## config.mk

```make
export PLATFORM = ihp-sg13g2
export DESIGN_NAME = pixel_loader
export DESIGN_NICKNAME = d
export VERILOG_FILES = /design/src/rtl/pixel_loader.sv
export SDC_FILE = /design/constraint.sdc
export NUM_CORES = 1
export LEC_CHECK = 0
export BUFFER_PORTS_ARGS = -buffer_cell sg13g2_buf_2
export CELL_PAD_IN_SITES_DETAIL_PLACEMENT = 0
export CELL_PAD_IN_SITES_GLOBAL_PLACEMENT = 2
export CORE_MARGIN = 20
export CORE_UTILIZATION = 44
export DETAILED_ROUTE_END_ITERATION = 12
export MAX_ROUTING_LAYER = Metal4
export PLACE_DENSITY = 0.94
export SYNTH_ARGS = -nofsm -noshare
export SYNTH_HDL_FRONTEND = slang
export SYNTH_SLANG_ARGS = --single-unit
```

## constraint.sdc

```tcl
create_clock -name clk -period 3 [get_ports clk]
set_input_delay 0.15 -clock clk [delete_from_list [all_inputs] [get_ports clk]]
set_output_delay 0.15 -clock clk [all_outputs]
set_load 0.02 [all_outputs]
```

## src/rtl/pixel_loader.sv

```systemverilog
// Unpacks received bytes into a 1-bit-wide image RAM, LSB first, with a
// one-byte pending buffer. The consumer's release pulse is the port
// img_release because "release" is a reserved word.
module pixel_loader #(
  parameter int NUM_PIXELS = 784,
  parameter int ADDR_WIDTH = 10
) (
  input  logic                  clk,
  input  logic                  rst_n,
  input  logic                  rx_rdy,
  input  logic [7:0]            rx_data,
  input  logic                  img_release,
  input  logic                  clr_err,
  output logic                  ram_we,
  output logic [ADDR_WIDTH-1:0] ram_addr,
  output logic                  ram_data,
  output logic                  img_done,
  output logic                  loading,
  output logic                  ovr_err
);

  localparam int NUM_BYTES = NUM_PIXELS / 8;
  localparam int BCW       = $clog2(NUM_BYTES + 1);

  typedef enum logic [1:0] {IDLE, UNPACK, WAIT_BYTE, HOLD} state_t;

  state_t                state, next_state;
  logic [BCW-1:0]        byte_cnt;
  logic [2:0]            bit_idx;
  logic [ADDR_WIDTH-1:0] pix_cnt;
  logic [7:0]            cur_byte;
  logic [7:0]            pend_byte;
  logic                  pend_v;
  logic [ADDR_WIDTH-1:0] ram_addr_q;
  logic                  ram_data_q;
  logic                  img_done_q;
  logic                  loading_q;
  logic                  ovr_err_q;

  logic byte_room, can_take, accept, drop;
  logic byte_end, last_pix, image_end;

  assign byte_room = (byte_cnt < BCW'(NUM_BYTES));
  assign can_take  = (state == IDLE) || (state == WAIT_BYTE) ||
                     ((state == UNPACK) && !pend_v);
  assign accept    = rx_rdy && byte_room && can_take;
  assign drop      = rx_rdy && !accept;
  assign byte_end  = (state == UNPACK) && (bit_idx == 3'd7);
  assign last_pix  = (pix_cnt == ADDR_WIDTH'(NUM_PIXELS - 1));
  assign image_end = byte_end && last_pix;

  // State register.
  always_ff @(posedge clk) begin
    // NOTE: every clocked assignment is non-blocking so all registers sample
    // pre-edge values, independent of statement order.
    if (!rst_n) state <= IDLE;
    else        state <= next_state;
  end

  // Next-state logic.
  always_comb begin
    // NOTE: default first so no path through this block can infer a latch.
    next_state = state;
    unique case (state)
      IDLE, WAIT_BYTE: if (accept) next_state = UNPACK;
      UNPACK: begin
        if (byte_end) begin
          if (last_pix)               next_state = HOLD;
          else if (pend_v || accept)  next_state = UNPACK;
          else                        next_state = WAIT_BYTE;
        end
      end
      HOLD: if (img_release) next_state = IDLE;
      default: next_state = IDLE;
    endcase
  end

  // Outputs: writes come straight from the unpack position; the address and
  // data lines keep the last written values whenever no write is in progress.
  always_comb begin
    ram_we   = (state == UNPACK);
    ram_addr = ram_addr_q;
    ram_data = ram_data_q;
    if (state == UNPACK) begin
      ram_addr = pix_cnt;
      ram_data = cur_byte[bit_idx];
    end
    img_done = img_done_q;
    loading  = loading_q;
    ovr_err  = ovr_err_q;
  end

  // Datapath: counters, byte buffers and registered status flags.
  always_ff @(posedge clk) begin
    if (!rst_n) begin
      byte_cnt   <= '0;
      bit_idx    <= '0;
      pix_cnt    <= '0;
      cur_byte   <= '0;
      pend_byte  <= '0;
      pend_v     <= 1'b0;
      ram_addr_q <= '0;
      ram_data_q <= 1'b0;
      img_done_q <= 1'b0;
      loading_q  <= 1'b0;
      ovr_err_q  <= 1'b0;
    end else begin
      if (accept) byte_cnt <= byte_cnt + BCW'(1);

      unique case (state)
        IDLE, WAIT_BYTE: begin
          if (accept) begin
            cur_byte  <= rx_data;
            bit_idx   <= '0;
            loading_q <= 1'b1;
          end
        end
        UNPACK: begin
          ram_addr_q <= pix_cnt;
          ram_data_q <= cur_byte[bit_idx];
          bit_idx    <= bit_idx + 3'd1;
          if (!last_pix) pix_cnt <= pix_cnt + ADDR_WIDTH'(1);
          if (byte_end) begin
            if (last_pix) begin
              loading_q <= 1'b0;
            end else if (pend_v) begin
              cur_byte <= pend_byte;
              pend_v   <= 1'b0;
            end else if (accept) begin
              // A byte arriving on the final bit goes straight into the
              // shifter so the writes continue without a gap.
              cur_byte <= rx_data;
            end
          end else if (accept) begin
            pend_byte <= rx_data;
            pend_v    <= 1'b1;
          end
        end
        HOLD: begin
          if (img_release) begin
            byte_cnt <= '0;
            pix_cnt  <= '0;
            bit_idx  <= '0;
            pend_v   <= 1'b0;
          end
        end
        default: ;
      endcase

      img_done_q <= image_end;
      ovr_err_q  <= drop || (ovr_err_q && !clr_err);
    end
  end

endmodule

```

## ihp-sg13g2_excerpts/config.mk

```make
# Some lines of ihp-sg13g2/config.mk
# The design's config.mk overrides what is set with ?=.
export DONT_USE_CELLS += \
sg13g2_lgcp_1 \
sg13g2_sighold \
sg13g2_slgcp_1 \
sg13g2_dfrbp_2
export IO_PLACER_V ?= Metal2
export IO_PLACER_H ?= Metal3
export MIN_ROUTING_LAYER    ?= Metal2
export MAX_ROUTING_LAYER    ?= Metal5
```

## ihp-sg13g2_excerpts/tech.lef

```lef
# Some lines of ihp-sg13g2/lef/sg13g2_tech.lef
LAYER Metal2
  TYPE ROUTING ;
  DIRECTION VERTICAL ;
  PITCH 0.48 ;
  WIDTH 0.20 ;
END Metal2
LAYER Metal3
  TYPE ROUTING ;
  DIRECTION HORIZONTAL ;
  PITCH 0.42 ;
  WIDTH 0.20 ;
END Metal3
LAYER Metal4
  TYPE ROUTING ;
  DIRECTION VERTICAL ;
  PITCH 0.48 ;
  WIDTH 0.20 ;
END Metal4
LAYER Metal5
  TYPE ROUTING ;
  DIRECTION HORIZONTAL ;
  PITCH 0.42 ;
  WIDTH 0.20 ;
END Metal5
# Some lines of ihp-sg13g2/lef/sg13g2_stdcell.lef
SITE CoreSite
  CLASS CORE ;
  SIZE 0.48 BY 3.78 ;
END CoreSite
```

## ihp-sg13g2_excerpts/setRC.tcl

```tcl
# Some lines of ihp-sg13g2/setRC.tcl
# kohm/um and pF/um, for estimates until the routed wires are extracted.
set_layer_rc -layer Metal2 -resistance 2.53519E-03 -capacitance 1.69121E-04
set_layer_rc -layer Metal3 -resistance 1.54329E-03 -capacitance 1.82832E-04
set_layer_rc -layer Metal4 -resistance 6.31424E-04 -capacitance 1.66454E-04
set_layer_rc -layer Metal5 -resistance 6.84051E-04 -capacitance 8.57431E-05
set_wire_rc -signal -resistance 2.07259E-03 -capacitance 1.73072E-04
set_wire_rc -clock -resistance 2.48603E-03 -capacitance 1.44812E-04
```

## ihp-sg13g2_excerpts/cells.lib

```liberty
/* Excerpt of the cell library that the flow read, with its values unchanged. It holds, for a
   selection of cell families, the type with the most total area after synthesis (run 1). Some cells
   of the worst setup path after synthesis (run 1) are included. Delay tables are given for some
   arcs of that path, cut to the rows and columns near its slews and loads. Where several tables fit
   an arc's edges, the slowest sets its delay; tables that set no delay on this path are left out.
   Other cells, attributes and tables are omitted. */
/* ihp-sg13g2/lib/sg13g2_stdcell_typ_1p20V_25C.lib */
library (sg13g2_stdcell_typ_1p20V_25C) {
  delay_model : table_lookup;
  capacitive_load_unit (1,pf);
  leakage_power_unit : "1pW";
  time_unit : "1ns";
  voltage_unit : "1V";
  nom_temperature : 25;
  nom_voltage : 1.2;
  operating_conditions (sg13g2_stdcell_typ_1p20V_25C) {
    process : 1;
    temperature : 25;
    voltage : 1.2;
  }
  lu_table_template (TIMING_DELAY_7x7ds1) {
    variable_1 : input_net_transition;
    variable_2 : total_output_net_capacitance;
  }
  cell (sg13g2_a21oi_1) {
    area : 9.072;
    cell_leakage_power : 114.477;
    pin (Y) {
      direction : "output";
      function : "!((A1*A2)+B1)";
    }
    pin (A1) {
      direction : "input";
      capacitance : 0.00301392;
    }
    pin (A2) {
      direction : "input";
      capacitance : 0.00304949;
    }
    pin (B1) {
      direction : "input";
      capacitance : 0.00287829;
    }
  }
  cell (sg13g2_and2_1) {
    area : 9.072;
    cell_leakage_power : 137.61;
    pin (X) {
      direction : "output";
      function : "(A*B)";
    }
    pin (A) {
      direction : "input";
      capacitance : 0.00254256;
    }
    pin (B) {
      direction : "input";
      capacitance : 0.00253612;
    }
  }
  cell (sg13g2_buf_16) {
    area : 45.36;
    pin (X) {
      direction : "output";
      function : "A";
      timing () {
        related_pin : "A";
        timing_sense : positive_unate;
        timing_type : combinational;
        cell_rise (TIMING_DELAY_7x7ds1) {
          index_1 ("0.0186, 0.0966");
          index_2 ("0.001, 0.3744");
          values ( \
            "0.0559696, 0.129942", \
            "0.09361, 0.168776" \
          );
        }
      }
    }
    pin (A) {
      direction : "input";
      capacitance : 0.0170499;
    }
  }
  cell (sg13g2_dfrbpq_1) {
    area : 48.9888;
    cell_leakage_power : 510.516;
    pin (Q) {
      direction : "output";
      function : "IQ";
      timing () {
        related_pin : "CLK";
        timing_sense : non_unate;
        timing_type : rising_edge;
        cell_fall (TIMING_DELAY_7x7ds1) {
          index_1 ("0.0186, 0.0966");
          index_2 ("0.001, 0.0234");
          values ( \
            "0.154285, 0.209118", \
            "0.191894, 0.246853" \
          );
        }
      }
    }
    pin (CLK) {
      direction : "input";
      capacitance : 0.00276968;
    }
    pin (D) {
      direction : "input";
      capacitance : 0.00141962;
    }
    pin (RESET_B) {
      direction : "input";
      capacitance : 0.00508666;
    }
    ff (IQ,IQN) {
      clear : "RESET_B'";
      clocked_on : "CLK";
      next_state : "D";
    }
  }
  cell (sg13g2_mux2_1) {
    area : 18.144;
    cell_leakage_power : 246.339;
    pin (X) {
      direction : "output";
      function : "(!S*A0)+(S*A1)";
    }
    pin (A0) {
      direction : "input";
      capacitance : 0.00278055;
    }
    pin (A1) {
      direction : "input";
      capacitance : 0.00288461;
    }
    pin (S) {
      direction : "input";
      capacitance : 0.00505031;
    }
  }
  cell (sg13g2_nand3_1) {
    area : 9.072;
    pin (Y) {
      direction : "output";
      function : "!(A*B*C)";
      timing () {
        related_pin : "C";
        timing_sense : negative_unate;
        timing_type : combinational;
        cell_fall (TIMING_DELAY_7x7ds1) {
          index_1 ("0.0186, 0.0966, 0.174");
          index_2 ("0.001, 0.0234");
          values ( \
            "0.0571511, 0.192513", \
            "0.0828929, 0.223763", \
            "0.099889, 0.250183" \
          );
        }
      }
    }
    pin (A) {
      direction : "input";
      capacitance : 0.00287977;
    }
    pin (B) {
      direction : "input";
      capacitance : 0.00300949;
    }
    pin (C) {
      direction : "input";
      capacitance : 0.00297917;
    }
  }
  cell (sg13g2_nor2_1) {
    area : 7.2576;
    pin (Y) {
      direction : "output";
      function : "!(A+B)";
      timing () {
        related_pin : "B";
        timing_sense : negative_unate;
        timing_type : combinational;
        cell_rise (TIMING_DELAY_7x7ds1) {
          index_1 ("0.0186, 0.0966, 0.174");
          index_2 ("0.001, 0.0234");
          values ( \
            "0.0354437, 0.167884", \
            "0.0583183, 0.203188", \
            "0.0706742, 0.236449" \
          );
        }
      }
    }
    pin (A) {
      direction : "input";
      capacitance : 0.00304068;
    }
    pin (B) {
      direction : "input";
      capacitance : 0.00291906;
    }
  }
  cell (sg13g2_or4_1) {
    area : 14.5152;
    pin (X) {
      direction : "output";
      function : "(A+B+C+D)";
      timing () {
        related_pin : "A";
        timing_sense : positive_unate;
        timing_type : combinational;
        cell_fall (TIMING_DELAY_7x7ds1) {
          index_1 ("0.0186, 0.0966");
          index_2 ("0.001, 0.0234");
          values ( \
            "0.186325, 0.273292", \
            "0.21251, 0.299456" \
          );
        }
      }
    }
    pin (A) {
      direction : "input";
      capacitance : 0.00258785;
    }
    pin (B) {
      direction : "input";
      capacitance : 0.00249715;
    }
    pin (C) {
      direction : "input";
      capacitance : 0.00246439;
    }
    pin (D) {
      direction : "input";
      capacitance : 0.00238229;
    }
  }
  cell (sg13g2_xor2_1) {
    area : 14.5152;
    pin (X) {
      direction : "output";
      function : "(A^B)";
      timing () {
        related_pin : "B";
        timing_sense : positive_unate;
        timing_type : combinational;
        when : "!A";
        cell_fall (TIMING_DELAY_7x7ds1) {
          index_1 ("0.0186, 0.0966, 0.174");
          index_2 ("0.001, 0.0234");
          values ( \
            "0.0809645, 0.141876", \
            "0.112178, 0.174534", \
            "0.133433, 0.197358" \
          );
        }
      }
    }
    pin (A) {
      direction : "input";
      capacitance : 0.00574527;
    }
    pin (B) {
      direction : "input";
      capacitance : 0.00513561;
    }
  }
}
```

**After elaboration in Yosys (flattened, before gate mapping)**

Cells that the tools add are included.

- Register bits: 53
- Latch bits: 0
- RAM bits: 0
- Bits in read-only memories: 0
- Bits of input ports: 13
- Logic and storage cells: 87
- Memories kept: 0

- $add $sub $neg: 3
- Multipliers: 0
- Div/mod/pow operators: 0
- Order comparisons: 2
- Equality and inequality tests: 12
- Shifts and indexed selects: 0
- Mux-type cells: 32
- Bitwise operators: 1
- Reductions and logical operators: 25

Operator list:

| cell | count |
|---|---|
| 2-to-1 mux 8 bit | 4 |
| 2-to-1 mux 10 bit | 3 |
| 2-to-1 mux 7 bit | 3 |
| one-hot mux 10 bit (2 select lines) | 1 |
| one-hot mux 8 bit (2 select lines) | 1 |
| AND reduction 3 bit | 4 |
| adder 10 x 1 -> 10 bit, second input constant | 1 |
| equality test 10 bit, second input constant | 1 |
| 2-to-1 mux 2 bit | 5 |
| one-hot mux 3 bit (3 select lines) | 1 |
| 2-to-1 mux 1 bit | 8 |
| AND reduction 4 bit | 2 |
| adder 7 x 1 -> 7 bit, second input constant | 1 |
| logical AND 1 bit | 7 |
| less-than comparator 7 bit, second input constant | 1 |
| 2-to-1 mux 3 bit | 2 |
| != test 2 bit, second input constant | 3 |
| one-hot mux 2 bit (3 select lines) | 1 |
| equality test 2 bit, second input constant | 2 |
| logical OR 1 bit | 4 |
| less-than comparator 3 x 4 -> 1 bit, second input constant | 1 |
| != test 2 x 1 -> 1 bit, second input constant | 2 |
| one-hot mux 1 bit (2 select lines) | 2 |
| nonzero test 2 bit | 2 |
| other kinds (11) | 13 |

**Longest topological paths before layout**

Gate-level depths: netlist (run 1).

- Depth after elaboration: 9
- Depth in mapped cells: 9

**Worst setup path after synthesis (run 1)**

Ideal clock, no wire load.

- Path type: register -> register
- Start point: register byte_cnt[1]
- End point: register byte_cnt[2]
- Data arrival time: 1.119 ns
- Data required time: 2.878 ns
- Path slack: 1.759 ns
- Stages on the path, launching flop included: 8
- Path buffers: 2
- Period minus slack after synthesis: 1.241 ns
- Cells stage by stage: dfrbpq_1 > or4_1 > a221oi_1 > buf_8 > buf_16 > nand3_1 > xor2_1 > nor2_1

- Longest elaborated chain between the ends: 6
- Elaborated cells between the ends (all ways): 7
- Those cells by class: add/sub (1); order compare (1); mux (3); reduce/logical (2)

RTL lines:

| item | line | RTL |
|---|---|---|
| start: declaration | 28 | `logic [BCW-1:0] byte_cnt;` |
| start signal: assignment | 108 | `if (accept) byte_cnt <= byte_cnt + BCW'(1);` |
| less-than comparator 7 bit | 43 | `assign byte_room = (byte_cnt < BCW'(NUM_BYTES));` |
| logical AND 1 bit (2 in series) | 46 | `assign accept = rx_rdy && byte_room && can_take;` |
| 2-to-1 mux 7 bit * | 108 |  |
| 2-to-1 mux 7 bit | 140 | `if (img_release) begin` |
| 2-to-1 mux 7 bit * | 110 | `unique case (state)` |

Every way passes the cells marked *; elsewhere a longest branch is shown, timed or not.
A chain may end at the register's enable or synchronous reset.

**Worst setup path after layout (run 1)**

- Start point: register byte_cnt[1]
- End point: register pend_byte[3]

- Longest elaborated chain between the ends: 4

RTL lines:

| item | line | RTL |
|---|---|---|
| less-than comparator 7 bit | 43 |  |
| logical AND 1 bit (2 in series) | 46 |  |
| AND reduction 3 bit (no line) | n/a |  |
| end signal: assignment | 135 | `pend_byte <= rx_data;` |
| end: declaration | 32 | `logic [7:0] pend_byte;` |

No other way between the ends.

**The excerpt's cells in the synthesized netlist (run 1)**

Cells by type:

| cell type | count | total area (um^2) |
|---|---|---|
| dfrbpq_1 | 53 | 2,596.4 |
| mux2_1 | 19 | 344.7 |
| and2_1 | 27 | 244.9 |
| a21oi_1 | 21 | 190.5 |
| nor2_1 | 20 | 145.2 |
| xor2_1 | 7 | 101.6 |
| nand3_1 | 10 | 90.7 |
| buf_16 | 1 | 45.4 |
| or4_1 | 2 | 29.0 |
| other types (24) | 124 | 1,307.8 |
| total | 284 | 5,096.2 |

**Slew, load and delay along the worst setup path after synthesis (run 1)**

Ideal clock, no wire load.

- Path type: register -> register
- Clock arrival at the launching flip-flop: 0.0000 ns

Arcs:

| cell type | arc | transitions | slew at the input (ns) | fanout | output load (pF) | cell delay (ns) |
|---|---|---|---|---|---|---|
| dfrbpq_1 | CLK -> Q | rise -> fall | 0.0000 | 5 | 0.0163 | 0.1828 |
| or4_1 | A -> X | fall -> fall | 0.0584 | 2 | 0.0060 | 0.2189 |
| a221oi_1 | A2 -> Y | fall -> rise | 0.0515 | 3 | 0.0143 | 0.2500 |
| buf_8 | A -> X | rise -> rise | 0.2454 | 10 | 0.0456 | 0.1533 |
| buf_16 | A -> X | rise -> rise | 0.0454 | 10 | 0.0336 | 0.0754 |
| nand3_1 | C -> Y | rise -> fall | 0.0236 | 1 | 0.0050 | 0.0834 |
| xor2_1 | B -> X | fall -> fall | 0.0752 | 1 | 0.0028 | 0.1087 |
| nor2_1 | B -> Y | fall -> rise | 0.0480 | 1 | 0.0014 | 0.0466 |

- Data arrival time: 1.1191 ns
- Data required time: 2.8778 ns
- Path slack: 1.7587 ns

==> qor.yml, run 1 <==
pwr:
  p_per_area_nw_per_um2: 242.0
  pwr-share-clk_pct: 19.3
  p_sw_w: 0.0002418
  combPwrFrac_pct: 9.0
  ir_drop_uv: 1445
  design_power_total_w: 0.001394
  pwr-share-seq_pct: 71.7
  p_leak_nw: 344.7
  p_sw_share_pct: 17.34
  internal-power_w: 0.001152
clock_tree:
  postCtsHoldBufs: 0
  cts_root_buf: "buf_4"
  cts_setup_buffers: 0
  cts_resized: 0
  clock-sinks: 53
  worstSkewPairLatency_ns: 0.24
  clockBufferDepth: 2
  cts_tree: "built"
  cts_buffers: 9
  htreeDepth: 3
  clkTransAtPathRegs_ns: 0.05
layout:
  syn_to_final_growth_pct: 13.07
  nets: 389
  mostFrequentLayoutCells: "dfrbpq_1 (53), tiehi (53), and2_1 (27), buf_2 (27)"
  drive_gt1_share_pct: 12.20
  diodes: 0
  fin_area_um2: 5763
timing:
  hold_slack_ns: 0.1670
  drv_slew: 0
  period_share_pct: 51.26
  relSlewSlack_pct: 81.72
  fin_setup_tns_ns: 0
  setup_viol: 0
  finalClockSkew_ns: 0.009263
  period_needed_ns: 1.538
  tightest_slew_ns: 0.4583
  finalHoldViolations: 0
  max_freq_mhz: 650.3
  drv_fanout: 0
  layout_setup_ws_ns: 1.462
  rsz0062_at_grt: "false"
floorplan:
  die_h_um: 147.6
  core-area_um2: 10920
  pin_count: 28
  num_tap_cells: 0
  die_w_um: 147.6
  start_util_pct: 46.65
  die_area_um2: 21790
  row_count: 27
routing:
  via_per_inst: 5.711
  dr_wl_metal4_um: 171
  dr_wl_metal3_um: 3883
  drt_iter0_drc: 83
  drtAntennaViolNets: 0
  drt_pass1_iterations: 4
  metal2_length_um: 4319
  routed_wl_um: 8374
  drc: 0
  wl_per_cell_um: 22.21
  dr_total_vias: 2153
worst_setup_path:
  start_kind: "flip-flop"
  critPathMaxFanout: 8
  crit_arrival_ns: 1.66
  critPathKind: "reg -> reg"
  end_kind: "flip-flop"
  r2r_cells: 5
  crit_required_ns: 3.12
synthesis:
  synthCells: 284
  syn_avg_cell_area_um2: 17.95
  synth.distinct_cells: 33
  yosys_warnings: 1
  syn_area_um2: 5097
  ys.flop_type: "dfrbpq_1"
  ys_seq_area_share_pct: 50.95
  synth_seq_cells: 53
global_route:
  grt_pass1_wl_um: 13690
  track_usage_pct: 7.694
  grt_start_max_net_pins: 9
  first_global_vias: 2324
  antenna_found_initial: 0
  globalRouteOverflowTotal: 0
place:
  gp_congestion: 0.6017
  dp_hpwl_um: 6504
  portBuffers: 27
  dpl_cell_area_um2: 5616
  place_ws_ns: 1.444
min_path:
  min_path_type: "in -> reg"
  hold_depth: 4
status:
  outcome: "complete, no violations"
job:
  maxCapViolCount: 0
synth_stat cells (2+ instances only):
| library cell | instances | share of area [%] |
|---|---|---|
| buf_4 | 3 | 0.85 |
| nand2b_1 | 6 | 1.1 |
| buf_2 | 5 | 0.89 |
| buf_8 | 3 | 1.4 |
| nor3_1 | 7 | 1.2 |
| mux2_1 | 19 | 6.8 |
| nor2_1 | 20 | 2.8 |
| nand3_1 | 10 | 1.8 |
| o21ai_1 | 19 | 3.4 |
| xor2_1 | 7 | 2.0 |
| or2_1 | 2 | 0.36 |
| buf_1 | 7 | 1.0 |
| inv_1 | 10 | 1.1 |
| or4_1 | 2 | 0.57 |
| nand2_1 | 12 | 1.7 |
| a221oi_1 | 2 | 0.57 |
| a21oi_2 | 6 | 1.7 |
| a21oi_1 | 21 | 3.7 |
| dfrbpq_1 | 53 | 51 |
| nor3_2 | 3 | 0.96 |
| nand4_1 | 6 | 1.3 |
| or3_1 | 3 | 0.75 |
| and2_1 | 27 | 4.8 |
| nor2b_1 | 2 | 0.36 |
| and3_1 | 9 | 2.2 |
| and4_1 | 3 | 0.85 |
| a22oi_1 | 11 | 2.3 |
final timing paths:
kind / startpoint / to / slack, ns
worst max-delay path: byte_cnt[1]$_SDFF_PN0_ / pend_byte[3]$_SDFFE_PN0P_ / 1.46
worst max register to register: byte_cnt[1]$_SDFF_PN0_ / pend_byte[3]$_SDFFE_PN0P_ / 1.46
worst min-delay path: clr_err / ovr_err$_SDFF_PN0_ / 0.17
worst min register to register: cur_byte[7]$_SDFFE_PN0P_ / cur_byte[7]$_SDFFE_PN0P_ / 0.29
worst max-delay path, stage by stage (launching register included):
cell and delay [ns]:
dfrbpq_1 0.22, or4_1 0.23, a221oi_1 0.22, nand3_1 0.44
mux2_1 0.23, and2_1 0.09
stage by stage:
step | utilization [%] | instances
finish | 52.75 | 377
global route | 52.75 | 377
CTS | 52.75 | 377
detailed placement | 51.40 | 365
global placement | 51.40 | 365
floorplan | - | 336
metal layers:
metal   track usage [%]  vias to the layer above  part of all wire (%)
Metal3            9.231                       33                    46
Metal2            13.36                      954                    52
Metal4                0                        0                   2.0
Metal1                -                     1166                     -
Metal5                -                        -                     0
power groups by stage:
| stage | logic [W] | clock network [W] | registers [W] |
|---|---|---|---|
| 2_1_floorplan | 0.000104 | 0 | 0.00101 |
| 3_3_place_gp | 0.000123 | 0 | 0.00101 |
| 3_5_place_dp | 0.000125 | 0 | 0.00101 |
| 4_1_cts | 0.000125 | 0.000279 | 0.00100 |
| 5_1_grt | 0.000140 | 0.000302 | 0.00100 |
| 6_report | 0.000125 | 0.000269 | 0.00100 |
kinds of logic (layout without fill, tap and decap cells):
| logic type | after synthesis | in the layout | share of synthesized area (%) |
|---|---|---|---|
| AOI/OAI and AO/OA | 59 | 59 | 11.74 |
| xor gates and xnor gates | 8 | 8 | 2.279 |
| buffers and inverters | 29 | 70 | 6.088 |
| DFF | 53 | 53 | 50.95 |
| muxes | 20 | 20 | 7.512 |
| other | 1 | 53 | 0.1424 |
| and+or+nand+nor | 114 | 114 | 21.29 |
layout make-up:
cell class | instances | area (µm²)
Inverter | 10 | 54.43
Clock inverter | 3 | 16.33
Clock buffer | 9 | 130.6
Fill cell | 624 | 5162
Tie cell | 53 | 384.7
Timing Repair Buffer | 48 | 397.4
Sequential cell | 53 | 2596
Multi-Input combinational cell | 201 | 2183
registers in the layout, summed over array words and instances, names as in the netlist:
name / flops
state: 2
pend_v: 1
bit_idx: 3
byte_cnt: 7
cur_byte: 8
ram_addr_q: 10
loading: 1
pix_cnt: 10
ram_data_q: 1
img_done: 1
pend_byte: 8
ovr_err: 1
Power figures use the tool's default switching activity.
==> inputs of run 2 (changes only) <==
- CORE_UTILIZATION: 44 -> 37
- PLACE_DENSITY: 0.94 -> 0.85
- clock period: 3 -> 1.32 ns (I/O delays scaled with it)
==> run 2 against run 1 <==
- sequential power rose by 130%
- global-route usage fell by 0.87 points
- via count rose by 4.1%
- clock-buffer cell count did not move
- sequential share of layout area fell by 2.3 points
- fmax rose by 18%
- combinational power rose to 2.6 times the previous value
- critical endpoint is now cur_byte[7]$_SDFFE_PN0P_
- largest power group unchanged
- critical path type unchanged
- worst hold slack got worse by 0.13 ns
- final area rose by 5.5%
- core utilization fell by 7.0 points
- clock skew fell by 0.0053 ns
==> qor.yml, run 2 (synthesis gave the netlist of run 1 again) <==
clock_tree:
  clkTransAtPathRegs_ns: 0.05  # about the same
  cts_root_buf: "buf_4"
  clockBufferDepth: 2  # unchanged
  clock-sinks: 53  # unchanged
  worstSkewPairLatency_ns: 0.24  # about the same
  cts_tree: "built"
  cts_buffers: 9  # unchanged
  htreeDepth: 3  # unchanged
routing:
  dr_total_vias: 2242  # +4.1%
  drtAntennaViolNets: 0  # unchanged
  drt_iter0_drc: 70  # -16%
  wl_per_cell_um: 21.31  # -4.1%
  drc: 0  # unchanged
  via_per_inst: 5.563  # -2.6%
  routed_wl_um: 8586  # +2.5%
  drt_pass1_iterations: 4  # unchanged
floorplan:
  start_util_pct: 38.37  # -8.3 points
  num_tap_cells: 0  # unchanged
  pin_count: 28  # unchanged
  row_count: 30  # +11%
  die_h_um: 157.4  # +6.6%
  die_area_um2: 24760  # +14%
  core-area_um2: 13280  # +22%
  die_w_um: 157.4  # +6.6%
pwr:
  p_sw_share_pct: 17.44  # +0.098 points
  pwr-share-seq_pct: 70.6  # -1.1 points
  p_sw_w: 0.0005597  # +130%
  ir_drop_uv: 8258  # +470%
  design_power_total_w: 0.003209  # +130%
  p_leak_nw: 470.6  # +37%
  p_per_area_nw_per_um2: 527.6  # +120%
  internal-power_w: 0.002649  # +130%
  pwr-share-clk_pct: 19.0  # -0.3 points
  combPwrFrac_pct: 10.3  # +1.3 points
worst_setup_path:
  slowest_delay_ns: 0.22  # -0.22 ns
  crit_arrival_ns: 1.41  # -0.25 ns
  end_kind: "flip-flop"
  start_kind: "flip-flop"
  critPathBufInv: 2  # +2
  cpLargestDelayFamily: "simple AND/OR/NAND/NOR gates"
  critPathSlowestCell: "or4_1"
  crit_required_ns: 1.43  # -1.69 ns
  crit_chain: "or4_1, a221oi_1, buf_2, or2_1, buf_8, a21oi_2, nor3_2"
  critPathMaxFanout: 8  # unchanged
  critPathKind: "reg -> reg"
layout:
  layout_commonest_cell: "tiehi"
  mostFrequentLayoutCells: "tiehi (53), dfrbpq_1 (52), buf_1 (35)"
  diodes: 0  # unchanged
  largest_registers: "pix_cnt (10), ram_addr_q (10)"
  fin_area_um2: 6082  # +5.5%
  syn_to_final_growth_pct: 19.33
  drive_gt1_share_pct: 15.88  # +3.7 points
  nets: 415  # +6.7%
timing:
  finalHoldViolations: 0  # unchanged
  setup_viol: 0  # unchanged
  relSlewSlack_pct: 91.22  # +9.5 points
  hold_slack_ns: 0.03340  # -0.1336 ns
  drv_fanout: 0  # unchanged
  period_share_pct: 98.38  # +47 points
  tightest_slew_ns: 0.2201  # -0.2382 ns
  finalClockSkew_ns: 0.004012  # -0.005251 ns
  period_needed_ns: 1.299  # -0.2391 ns
  rsz0062_at_grt: "true"
  max_freq_mhz: 770.0  # +18%
  drv_slew: 0  # unchanged
job:
  maxCapViolCount: 0  # unchanged
global_route:
  grt_start_max_net_pins: 9  # unchanged
  grt_pass1_wl_um: 13810  # +0.89%
  track_usage_pct: 6.823  # -0.87 points
  first_global_vias: 2339  # +0.65%
  antenna_found_initial: 0  # unchanged
  globalRouteOverflowTotal: 0  # unchanged
place:
  dp_hpwl_um: 6509  # about the same
  dpl_cell_area_um2: 5777  # +2.9%
  portBuffers: 27  # unchanged
  gp_congestion: 0.5916  # -1.7%
min_path:
  min_path_type: "in -> reg"
status:
  outcome: "complete, no violations"
[run 2: what timing repair did]
item,CTS,global route
setup buffers,1,6
endpoints found under the setup margin,12,34
pin swaps,1,14
hold buffers,0,0
gates resized for setup,1,20
hold endpoints to repair,0,0
[run 2: metal layers]
layer	part of all wire, %	track usage (%)	wire [µm]	up-vias
Metal5	0	-	0	-
Metal2	54	12.18	4645	987
Metal4	2.3	0	199	0
Metal1	-	-	-	1220
Metal3	44	7.947	3741	35
[run 2: metrics by stage]
step | setup slack, ns | util (%) | TNS (ns) | std cells
detailed placement | -0.004842 | 43.50 | -0.005041 | 384
global placement | 0.03046 | 43.50 | 0 | 384
global route | -0.06610 | 45.79 | -0.5249 | 403
finish | 0.02132 | 45.79 | 0 | 403
CTS | 0.007417 | 44.67 | 0 | 397
floorplan | 0.07874 | - | 0 | 336
[run 2: layout make-up]
| type | instances | area, µm² |
|---|---|---|
| tie | 53 | 384.7 |
| clock inverter | 3 | 16.33 |
| sequential | 53 | 2598 |
| clock buffer | 9 | 130.6 |
| timing repair buffer | 74 | 682.2 |
| multi-input combinational | 201 | 2215 |
| fill | 820 | 7200 |
| inverter | 10 | 54.43 |
[run 2: power by group through the flow]
stage	Sequential (W)	Clock, W	Combinational, W
after floorplan	0.00230	0	0.000237
after global placement	0.00230	0	0.000304
after detailed placement	0.00230	0	0.000304
after CTS	0.00226	0.000645	0.000307
after global routing	0.00227	0.000713	0.000366
final	0.00227	0.000611	0.000331
[run 2: final timing paths]
kind	from	end	slack, ns	cells past startpoint
max	byte_cnt[2]$_SDFF_PN0_	cur_byte[7]$_SDFFE_PN0P_	0.02	7
min	rst_n	ram_data_q$_SDFF_PN0_	0.03	2
min reg2reg	cur_byte[5]$_SDFFE_PN0P_	cur_byte[5]$_SDFFE_PN0P_	0.30	2
max reg2reg	byte_cnt[2]$_SDFF_PN0_	cur_byte[7]$_SDFFE_PN0P_	0.02	7
==> inputs of run 3 (changes only) <==
- ABC_AREA: unset -> 1
- CELL_PAD_IN_SITES_DETAIL_PLACEMENT: 0 -> unset
- CELL_PAD_IN_SITES_GLOBAL_PLACEMENT: 2 -> unset
- CORE_UTILIZATION: 37 -> 53
==> run 3 against run 2 <==
- non-clock buffer count down 27
- clock power down 2%
- clock-buffer cell count unchanged
- core utilization up 21 points
- total power up 4.8%
- critical path depth up 1
==> qor.yml, run 3 <==
timing:
  max_freq_mhz: 797.2  # +3.5%
  finalClockSkew_ns: 0.006236  # +0.002224 ns
  period_needed_ns: 1.254  # -0.04422 ns
  drv_fanout: 0  # unchanged
  drv_slew: 0  # unchanged
  relSlewSlack_pct: 91.35  # +0.13 points
  finalHoldViolations: 0  # unchanged
  tightest_slew_ns: 0.2168  # -0.003266 ns
  period_share_pct: 95.03  # -3.3 points
  setup_viol: 0  # unchanged
synthesis:
  synth_seq_cells: 53  # unchanged
  synth_area_leaders: "dfrbpq_1 (53%), nand2_1 (10%), a21oi_1 (7.7%)"
  ys.flop_type: "dfrbpq_1"
  syn_area_um2: 4942  # -3.0%
  synthCells: 338  # +19%
  yosysMostFrequentCell: "nand2_1"
  yosys.area.top_type_share_pct: 52.53  # +1.6 points
  syn_avg_cell_area_um2: 14.62  # -19%
  yosysTopAreaCell: "dfrbpq_1"
  netlist_top_cells_count: "nand2_1 (71), dfrbpq_1 (53), a21oi_1 (42), nor2_1 (38), inv_1 (31)"
  yosys_warnings: 1  # unchanged
  synth.distinct_cells: 25  # -24%
  ys_seq_area_share_pct: 52.53  # +1.6 points
global_route:
  grt_use_metal3_pct: 10.94  # +3.0 points
  globalRouteOverflowTotal: 0  # unchanged
  grt_start_max_net_pins: 9  # unchanged
  grt_pass1_wl_um: 13700  # -0.78%
  use_metal4_pct: 0  # unchanged
  track_usage_pct: 9.173  # +2.3 points
  antenna_found_initial: 0  # unchanged
  grt_busiest_layer: "Metal2"
  first_global_vias: 2440  # +4.3%
  grt_util_metal2_pct: 16.03  # +3.8 points
worst_setup_path:
  crit_required_ns: 1.41  # -0.02 ns
  start_kind: "flip-flop"
  critPathSlowestCell: "dfrbpq_1"
  crit_arrival_ns: 1.35  # -0.06 ns
  crit_chain: "nand2b_1, nor4_1, nand2_1, nand2_1, nand2_2, inv_2, nor2_1, nor3_1"
  end_kind: "flip-flop"
  r2r_slack_ns: 0.07  # +0.04 ns
  critPathKind: "reg -> reg"
  cpMostUsedCell: "nand2_1"
  slowest_delay_ns: 0.22  # about the same
  critPathMaxFanout: 7  # -1
routing:
  drc: 0  # unchanged
  drt_pass1_iterations: 5  # +1
  dr_wl_metal4_um: 117  # -41%
  drtAntennaViolNets: 0  # unchanged
  metal2_length_um: 4363  # -6.1%
  dr_total_vias: 2323  # +3.6%
  routed_wl_um: 8228  # -4.2%
  via_per_inst: 5.292  # -4.9%
  wl_per_cell_um: 18.74  # -12%
  drt_iter0_drc: 97  # +39%
  dr_wl_metal3_um: 3747  # +0.16%
clock_tree:
  clock-sinks: 53  # unchanged
  clockBufferDepth: 2  # unchanged
  cts_tree: "built"
  cts_root_buf: "buf_4"
  worstSkewPairLatency_ns: 0.24  # about the same
  htreeDepth: 3  # unchanged
  postCtsHoldBufs: 0  # unchanged
  cts_buffers: 9  # unchanged
  clkTransAtPathRegs_ns: 0.05  # about the same
pwr:
  ir_drop_uv: 4368  # -47%
  combPwrFrac_pct: 12.3  # +2.0 points
  p_sw_share_pct: 19.15  # +1.7 points
  internal-power_w: 0.002719  # +2.6%
  pwr-share-seq_pct: 69.8  # -0.8 points
  p_sw_w: 0.0006440  # +15%
  p_leak_nw: 203.7  # -57%
  pwr-share-clk_pct: 17.8  # -1.2 points
  p_per_area_nw_per_um2: 582.3  # +10%
floorplan:
  pin_count: 28  # unchanged
  die_w_um: 136.6  # -13%
  die_area_um2: 18650  # -25%
  start_util_pct: 56.75  # +18 points
  num_tap_cells: 0  # unchanged
  row_count: 24  # -20%
  core-area_um2: 8709  # -34%
  die_h_um: 136.6  # -13%
layout:
  syn_to_final_growth_pct: 16.85
  fin_area_um2: 5775  # -5.0%
  diodes: 0  # unchanged
  nets: 451  # +8.7%
  finalCoreUtilization_pct: 66.31  # +21 points
  mostFrequentLayoutCells: "nand2_1 (71), tiehi (53), dfrbpq_1 (52)"
  layout_commonest_cell: "nand2_1"
  drive_gt1_share_pct: 14.81  # -1.1 points
  largest_registers: "pix_cnt (10), ram_addr_q (10)"
status:
  outcome: "complete, no violations"
place:
  gp_congestion: 0.5804  # -1.9%
  dp_hpwl_um: 6554  # +0.70%
  dpl_cell_area_um2: 5587  # -3.3%
  portBuffers: 27  # unchanged
min_path:
  min_path_type: "in -> reg"
job:
  maxCapViolCount: 0  # unchanged
run 3: worst paths after layout:
path,depth (start not counted),end,startpoint
worst max register to register,8,pix_cnt[4]$_SDFFE_PN0P_,pix_cnt[4]$_SDFFE_PN0P_
worst min-delay path,3,ovr_err$_SDFF_PN0_,rx_rdy
worst min register to register,2,pend_byte[4]$_SDFFE_PN0P_,pend_byte[4]$_SDFFE_PN0P_
worst max-delay path,8,pix_cnt[4]$_SDFFE_PN0P_,pix_cnt[4]$_SDFFE_PN0P_
run 3: metrics by stage:
stage / setup TNS (ns) / setup WS [ns] / hold WS, ns / cells / total power (W)
finish: 0 / 0.06554 / 0.03179 / 439 / 0.003363
global route: -0.007552 / -0.007552 / 0.007504 / 439 / 0.003496
CTS: 0 / 0.02248 / 0.02268 / 436 / 0.003369
detailed placement: 0 / 0.04947 / 0.2771 / 424 / 0.002775
global placement: 0 / 0.1039 / 0.2728 / 424 / 0.002759
floorplan: 0 / 0.2444 / 0.1692 / 390 / 0.002664
run 3: logic make-up (layout without fill, tap and decap cells):
group           count (synthesis)  after routing  share of synthesized area [%]
flops                          53             53                          52.53
other cells                     1             53                         0.1468
buf+inv                        47             96                          6.498
compound gates                 64             64                          11.82
simple gates                  173            173                          29.00
run 3: critical path: cells and delay by family, from the launching register on:
| family | cells | cell delay, ns |
|---|---|---|
| simple gates | 7 | 0.82 |
| flops | 1 | 0.22 |
| buf+inv | 1 | 0.08 |
run 3: layer usage:
metal	part of all wire [%]	up-vias
Metal5	0	-
Metal4	1.4	0
Metal3	46	24
Metal2	53	1029
Metal1	-	1270
run 3: cell type report:
type	instances	area, µm²
clock buffer	9	130.6
clock inverter	3	16.33
fill	456	2934
inverter	37	215.9
multi-input combinational	237	2018
sequential	53	2598
tie	53	384.7
timing repair buffer	47	411.9
run 3: repair_timing:
| action | CTS | global route |
|---|---|---|
| setup buffers | 0 | 3 |
| endpoints found under the setup margin | 7 | 23 |
| resized for setup | 1 | 4 |
| pin swaps | 0 | 3 |
run 3: power groups by stage:
stage | Clock (W) | Sequential [W] | Combinational [W]
floorplan | 0 | 0.00237 | 0.000293
global placement | 0 | 0.00237 | 0.000385
detailed placement | 0 | 0.00238 | 0.000398
CTS | 0.000622 | 0.00235 | 0.000402
global route | 0.000680 | 0.00235 | 0.000465
finish | 0.000600 | 0.00235 | 0.000415
